`src/rtl/alu_share_arb_pkg.sv`:
```
// Shared types for the ALU arbiter: opcode encodings, legality check and FSM states.
package alu_share_arb_pkg;

  localparam int unsigned SelW = 3;

  typedef logic [SelW-1:0] aluop_sel_t;

  localparam aluop_sel_t AluAnd = 3'd0;
  localparam aluop_sel_t AluOr  = 3'd1;
  localparam aluop_sel_t AluAdd = 3'd2;
  localparam aluop_sel_t AluSub = 3'd6;
  localparam aluop_sel_t AluSlt = 3'd7;

  typedef enum logic {StIdle, StResp} arb_state_e;

  function automatic logic is_legal_aluop(aluop_sel_t sel);
    return sel inside {AluAnd, AluOr, AluAdd, AluSub, AluSlt};
  endfunction

endpackage

```
`src/rtl/alu.sv`:
```
// Combinational ALU; unknown opcodes produce zero.
module alu
  import alu_share_arb_pkg::*;
#(
  parameter int unsigned DWIDTH = 8
) (
  input  logic [SelW-1:0]   sel,
  input  logic [DWIDTH-1:0] src1,
  input  logic [DWIDTH-1:0] src2,
  output logic [DWIDTH-1:0] res
);

  always_comb begin
    res = '0;
    case (aluop_sel_t'(sel))
      AluAnd:  res = src1 & src2;
      AluOr:   res = src1 | src2;
      AluAdd:  res = src1 + src2;
      AluSub:  res = src1 + ~src2 + DWIDTH'(1);
      AluSlt:  res = {{(DWIDTH-1){1'b0}}, ($signed(src1) < $signed(src2))};
      default: res = '0;
    endcase
  end

endmodule

```
`src/rtl/alu_share_arb_sva.sv`:
```
// Assertion-only observer of the arbiter's handshake and fairness properties.
module alu_share_arb_sva #(
  parameter int unsigned DWIDTH = 8,
  parameter int unsigned NREQ   = 2,
  parameter int unsigned IDW    = 1
) (
  input logic              clk,
  input logic              rst_n,
  input logic [NREQ-1:0]   req_valid,
  input logic [NREQ-1:0]   req_ready,
  input logic              rsp_valid,
  input logic              rsp_ready,
  input logic [IDW-1:0]    rsp_id,
  input logic [DWIDTH-1:0] rsp_res,
  input logic              rsp_zero,
  input logic              rsp_err
);

  logic                  hold_q, acc_q, zero_q, err_q;
  logic [IDW-1:0]        id_q;
  logic [DWIDTH-1:0]     res_q;
  logic [NREQ-1:0][3:0]  wait_q;

  always_ff @(posedge clk or negedge rst_n) begin
    if (!rst_n) begin
      hold_q <= 1'b0;
      acc_q  <= 1'b0;
      zero_q <= 1'b0;
      err_q  <= 1'b0;
      id_q   <= '0;
      res_q  <= '0;
      wait_q <= '0;
    end else begin
      assert ($onehot0(req_ready)) else $error("sva: req_ready not onehot0");
      if (hold_q) begin
        assert (rsp_valid && rsp_id == id_q && rsp_res == res_q && rsp_zero == zero_q &&
                rsp_err == err_q)
          else $error("sva: response changed under backpressure");
      end
      // A fresh response must come from an accept on the previous edge.
      if (rsp_valid && !hold_q) begin
        assert (acc_q) else $error("sva: response without accept");
      end
      for (int i = 0; i < int'(NREQ); i++) begin
        assert (32'(wait_q[i]) < NREQ) else $error("sva: fairness bound exceeded");
      end
      hold_q <= rsp_valid && !rsp_ready;
      acc_q  <= |req_ready;
      id_q   <= rsp_id;
      res_q  <= rsp_res;
      zero_q <= rsp_zero;
      err_q  <= rsp_err;
      for (int i = 0; i < int'(NREQ); i++) begin
        if (req_valid[i] && !req_ready[i]) begin
          if (|req_ready) wait_q[i] <= wait_q[i] + 4'd1;
        end else begin
          wait_q[i] <= '0;
        end
      end
    end
  end

endmodule

```
`src/rtl/rr_arb.sv`:
```
// Round-robin arbiter: one-hot grant to the first requester after ptr.
module rr_arb #(
  parameter int unsigned NREQ = 2,
  localparam int unsigned IDW = (NREQ > 1) ? $clog2(NREQ) : 1
) (
  input  logic [NREQ-1:0] req,
  input  logic [IDW-1:0]  ptr,
  output logic [NREQ-1:0] grant
);

  logic [IDW-1:0] idx;
  logic           found;

  always_comb begin
    grant = '0;
    found = 1'b0;
    idx   = '0;
    for (int k = 1; k <= int'(NREQ); k++) begin
      idx = IDW'((int'(ptr) + k) % int'(NREQ));
      if (!found && req[idx]) begin
        grant[idx] = 1'b1;
        found      = 1'b1;
      end
    end
  end

endmodule

```
`src/rtl/alu_share_arb.sv`:
```
// Shares one ALU among NREQ requesters with round-robin grant and a single
// registered response slot.
module alu_share_arb
  import alu_share_arb_pkg::*;
#(
  parameter int unsigned DWIDTH = 8,
  parameter int unsigned NREQ   = 2,
  localparam int unsigned IDW   = $clog2(NREQ)
) (
  input  logic                     clk,
  input  logic                     rst_n,
  input  logic [NREQ-1:0]          req_valid,
  output logic [NREQ-1:0]          req_ready,
  input  logic [NREQ*SelW-1:0]     req_sel,
  input  logic [NREQ*DWIDTH-1:0]   req_src1,
  input  logic [NREQ*DWIDTH-1:0]   req_src2,
  output logic                     rsp_valid,
  input  logic                     rsp_ready,
  output logic [IDW-1:0]           rsp_id,
  output logic [DWIDTH-1:0]        rsp_res,
  output logic                     rsp_zero,
  output logic                     rsp_err
);

  arb_state_e        state_q, state_d;
  logic [IDW-1:0]    ptr_q;
  logic [NREQ-1:0]   grant;
  logic              can_accept, accept;
  logic [IDW-1:0]    gidx;
  logic [SelW-1:0]   mux_sel;
  logic [DWIDTH-1:0] mux_src1, mux_src2, alu_res, res_final;
  logic              op_legal;
  logic [IDW-1:0]    rsp_id_q;
  logic [DWIDTH-1:0] rsp_res_q;
  logic              rsp_zero_q, rsp_err_q;

  rr_arb #(
    .NREQ(NREQ)
  ) u_rr_arb (
    .req  (req_valid),
    .ptr  (ptr_q),
    .grant(grant)
  );

  assign can_accept = (state_q == StIdle) || rsp_ready;
  // Gate on rst_n so nothing handshakes while reset is held.
  assign req_ready  = (rst_n && can_accept) ? grant : '0;
  assign accept     = |req_ready;

  always_comb begin
    gidx     = '0;
    mux_sel  = '0;
    mux_src1 = '0;
    mux_src2 = '0;
    for (int i = 0; i < int'(NREQ); i++) begin
      if (grant[i]) begin
        gidx     = IDW'(i);
        mux_sel  = req_sel[i*SelW +: SelW];
        mux_src1 = req_src1[i*DWIDTH +: DWIDTH];
        mux_src2 = req_src2[i*DWIDTH +: DWIDTH];
      end
    end
  end

  alu #(
    .DWIDTH(DWIDTH)
  ) u_alu (
    .sel (mux_sel),
    .src1(mux_src1),
    .src2(mux_src2),
    .res (alu_res)
  );

  assign op_legal  = is_legal_aluop(mux_sel);
  assign res_final = op_legal ? alu_res : '0;

  always_comb begin
    state_d = state_q;
    unique case (state_q)
      StIdle:  if (accept) state_d = StResp;
      StResp:  if (!accept && rsp_ready) state_d = StIdle;
      default: state_d = StIdle;
    endcase
  end

  always_ff @(posedge clk or negedge rst_n) begin
    if (!rst_n) begin
      state_q    <= StIdle;
      ptr_q      <= IDW'(NREQ - 1);
      rsp_id_q   <= '0;
      rsp_res_q  <= '0;
      rsp_zero_q <= 1'b0;
      rsp_err_q  <= 1'b0;
    end else begin
      state_q <= state_d;
      if (accept) begin
        ptr_q      <= gidx;
        rsp_id_q   <= gidx;
        rsp_res_q  <= res_final;
        rsp_zero_q <= (res_final == '0);
        rsp_err_q  <= !op_legal;
      end
    end
  end

  assign rsp_valid = (state_q == StResp);
  assign rsp_id    = rsp_id_q;
  assign rsp_res   = rsp_res_q;
  assign rsp_zero  = rsp_zero_q;
  assign rsp_err   = rsp_err_q;

  alu_share_arb_sva #(
    .DWIDTH(DWIDTH),
    .NREQ  (NREQ),
    .IDW   (IDW)
  ) u_sva (
    .clk      (clk),
    .rst_n    (rst_n),
    .req_valid(req_valid),
    .req_ready(req_ready),
    .rsp_valid(rsp_valid),
    .rsp_ready(rsp_ready),
    .rsp_id   (rsp_id),
    .rsp_res  (rsp_res),
    .rsp_zero (rsp_zero),
    .rsp_err  (rsp_err)
  );

endmodule

```
`config.mk`:
```
export PLATFORM = ihp-sg13g2
export DESIGN_NAME = alu_share_arb
export DESIGN_NICKNAME = d
export VERILOG_FILES = /design/src/rtl/alu_share_arb_pkg.sv /design/src/rtl/alu.sv /design/src/rtl/alu_share_arb_sva.sv /design/src/rtl/rr_arb.sv /design/src/rtl/alu_share_arb.sv
export SDC_FILE = /design/constraint.sdc
export NUM_CORES = 1
export LEC_CHECK = 0
export BUFFER_PORTS_ARGS = -buffer_cell sg13g2_buf_2
export CAP_MARGIN = 15
export CORE_ASPECT_RATIO = 0.8
export CORE_UTILIZATION = 53
export CTS_CLUSTER_DIAMETER = 40
export DETAILED_ROUTE_END_ITERATION = 6
export PLACE_DENSITY = 0.84
export SYNTH_ARGS = -nofsm -noshare
export SYNTH_HDL_FRONTEND = slang
export SYNTH_SLANG_ARGS = --single-unit
```
`constraint.sdc`:
```
create_clock -name clk -period 5.9 [get_ports clk]
set_input_delay 1.18 -clock clk [delete_from_list [all_inputs] [get_ports clk]]
set_output_delay 1.18 -clock clk [all_outputs]
set_load 0.01 [all_outputs]
```
==> flow_summary_export.csv <==
group,metric,value,unit
status,status,"finished clean",
setup_path,rr_startpoint,"ptr_q",
timing,period_share,0.553,
hold_path,hold_start,"rsp_res[6]",
route,firstDrtPassIters,4,
place,portBuffers,56,
setup_path,worst_path_most_repeated_cell,"buf_2",
grt,grt_overflow,0,
clock_tree,cts_resized,0,
clock_tree,numCtsBuffers,3,
timing,tightest_slew,0.388,ns
die,n_tap_cell,0,
clock_tree,numClockSinks,13,
timing,fin_setup_tns,0,ns
cells_and_area,area_growth,16.1,%
timing,fmax,307,MHz
timing,setup_viol,0,
synth,yosysTopAreaCellShare,0.201,
setup_path,required,4.72,ns
grt,grtUsageTotal,0.0858,
setup_path,path_max_fanout,8,
setup_path,crit_type,"primary input to output port",
synth,yosys.area.top_type,"dfrbpq_1",
pwr,p_leak,132,nW
cells_and_area,antenna_cells,0,
synth,synth-compound-area-share,0.258,
die,initial_core_util,0.574,
die,die_width,121,µm
grt,grt_pass1_vias,2109,
grt,grt_first_pass_wirelength,12900,µm
setup_path,start_kind,"primary input",
timing,final-max-slew-violation-count,0,
hold_path,holdPathStages,2,
clock_tree,hold_buffers,0,
route,wl,7810,µm
setup_path,cp_slowest_cell,"and2_1",
synth,ys_warn_count,1,
setup_path,arrival,2.08,ns
timing,layout_setup_ws,2.64,ns
timing,period_minus_slack,3.26,ns
clock_tree,cts.path.max_buffers,2,
clock_tree,htree_levels,1,
synth,synth_nets,316,
synth,synth-seq-cells,13,
setup_path,max_stage_delay,0.24,ns
timing,drv_fanout,0,
route,top_layer,"Metal5",
route,drt_iter0_markers,167,
clock_tree,post_cts.repair.setup_buffers,0,
cells_and_area,nNetsFinal,377,
synth,muxShareOfSynthArea,0.0172,
timing,maxSlewHeadroom,0.845,
timing,hold_viol,0,
grt,antenna_found_initial,0,
hold_path,hold_path_end,"rsp_res[6]",
route,remaining_drc_errors,0,
die,die_area,12700,µm²
timing,finalClockSkew,0.00161,ns
place,post-place-ws,2.57,ns
synth,synth_simple_gate_area_frac,0.397,
grt,grt_max_degree,9,
route,ant_nets,0,
hold_path,hold_class,"flop to flop",
setup_path,cp-end-kind,"output port",
route,wirelength_metal2,4110,µm
synth,netlist_instances,273,
synth,avgSynthCellArea,11.6,µm²
route,metal3_length,3340,µm
synth,netlist_area,3170,µm²
pwr,cellPowerDensity,116,nW/µm²
place,hpwl,6640,µm
route,viasPerCell,6.39,
job,drv_cap,0,
die,num_io_pins,57,
place,gp_congestion,0.511,
setup_path,rr_endpoint,"rsp_zero",
die,row_count,17,
synth,synth_xor_xnor_area_share,0.0549,
clock_tree,cts_root_buf,"buf_4",
die,die_h,104,µm
die,coreArea,5520,µm²
clock_tree,clock_latency,0.17,ns
synth,ys_seq_area_frac,0.201,
cells_and_area,final_common_cell,"buf_2",
route,vias,2129,
route,wl_metal4,343,µm
synth,synth_cell_types,34,
setup_path,worstPathCellList,"buf_2 > nand2_2 > buf_1 > and2_1 > nand3_1 > inv_1 > buf_2",
route,routedWlPerCell,23.4,µm
setup_path,reg2reg_slack,3.52,ns
setup_path,reg2reg_depth,13,
pwr,peakVddDrop,0.00157,V
clock_tree,cts_tree,"built",
synth,synth_comb_area_leader,"simple AND/OR/NAND/NOR gates",
timing,rsz0062_at_grt,"no",
clock_tree,clk_pin_slew,0.05,ns
cells_and_area,final_cell_mix,"56 x buf_2, 28 x nand2_1, 26 x o21ai_1, 25 x nor2_1, 23 x and2_1",
synth,synth_area_leaders,"dfrbpq_1 20%, o21ai_1 7.4%, and2_1 6.6%, nand2_1 6.4%, nor2_1 5.7%",
synth,synth-main-ff-cell,"dfrbpq_1",
cells_and_area,drive_above_1_share,0.192,
==> layer usage <==
metal / up-vias / GRT usage
Metal3: 83 / 0.135
Metal5: - / 0
Metal1: 1111 / -
Metal4: 2 / 0
Metal2: 933 / 0.217
==> flip-flops by register name, indices dropped and copies added (netlist names) <==
| register | count |
|---|---|
| rsp_id | 1 |
| rsp_valid | 1 |
| ptr_q | 1 |
| rsp_res | 8 |
| rsp_zero | 1 |
| rsp_err | 1 |
==> report_power, final <==
part,switching [mW],internal [mW]
Clock,0.0178,0.0192
Combinational,0.126,0.0897
Sequential,0.0111,0.163
Total,0.155,0.272
==> critical path, delay by kind of cell <==
kind	cells	cell delay, ns
AND/OR/NAND/NOR	3	0.47
buffers and inverters	4	0.42
==> area by class of cell <==
cell class | instances | area [µm²]
inverters | 12 | 67.1
multi-input cells | 232 | 2310
repair buffers | 72 | 624
clock inverters | 1 | 5.44
clock buffers | 3 | 43.5
fillers | 306 | 1840
flip-flops and latches | 13 | 637
==> cell families (layout without fill, tap and decap cells) <==
| group | count (synthesis) | count (layout) |
|---|---|---|
| XOR/XNOR | 12 | 12 |
| multiplexers | 3 | 3 |
| AND/OR/NAND/NOR | 140 | 140 |
| buffers and inverters | 28 | 88 |
| flip-flops | 13 | 13 |
| AO/OA/AOI/OAI | 77 | 77 |
==> metrics by stage <==
step / util / area, µm² / power [mW] / cells / hold slack, ns
after floorplan: - / 3170 / 0.321 / 273 / 0.288
after global placement: 0.658 / 3630 / 0.383 / 329 / 0.273
after detailed placement: 0.658 / 3630 / 0.388 / 329 / 0.293
after CTS: 0.667 / 3680 / 0.425 / 333 / 0.306
after global routing: 0.667 / 3680 / 0.457 / 333 / 0.324
final: 0.667 / 3680 / 0.427 / 333 / 0.301
==> worst max path at each step <==
stage / slack, ns / to / start
3_3_place_gp: 2.58 / rsp_zero / req_valid[0]
6_report: 2.64 / req_ready[0] / req_valid[1]
5_1_grt: 2.50 / rsp_zero / req_valid[1]
4_1_cts: 2.65 / req_ready[0] / req_valid[1]
2_1_floorplan: 3.05 / req_ready[0] / req_valid[1]
3_5_place_dp: 2.57 / rsp_zero / req_valid[0]
==> cell usage after synthesis, types with 6 or more instances <==
cell,instances
a21o_1,8
a21oi_1,17
a221oi_1,12
a22oi_1,14
and2_1,23
buf_1,8
dfrbpq_1,13
inv_1,11
nand2_1,28
nand2b_1,7
nand3_1,18
nand4_1,6
nor2_1,25
nor3_1,7
nor4_1,8
o21ai_1,26
xnor2_1,9
Note: power is estimated with default switching activity, not from simulation.
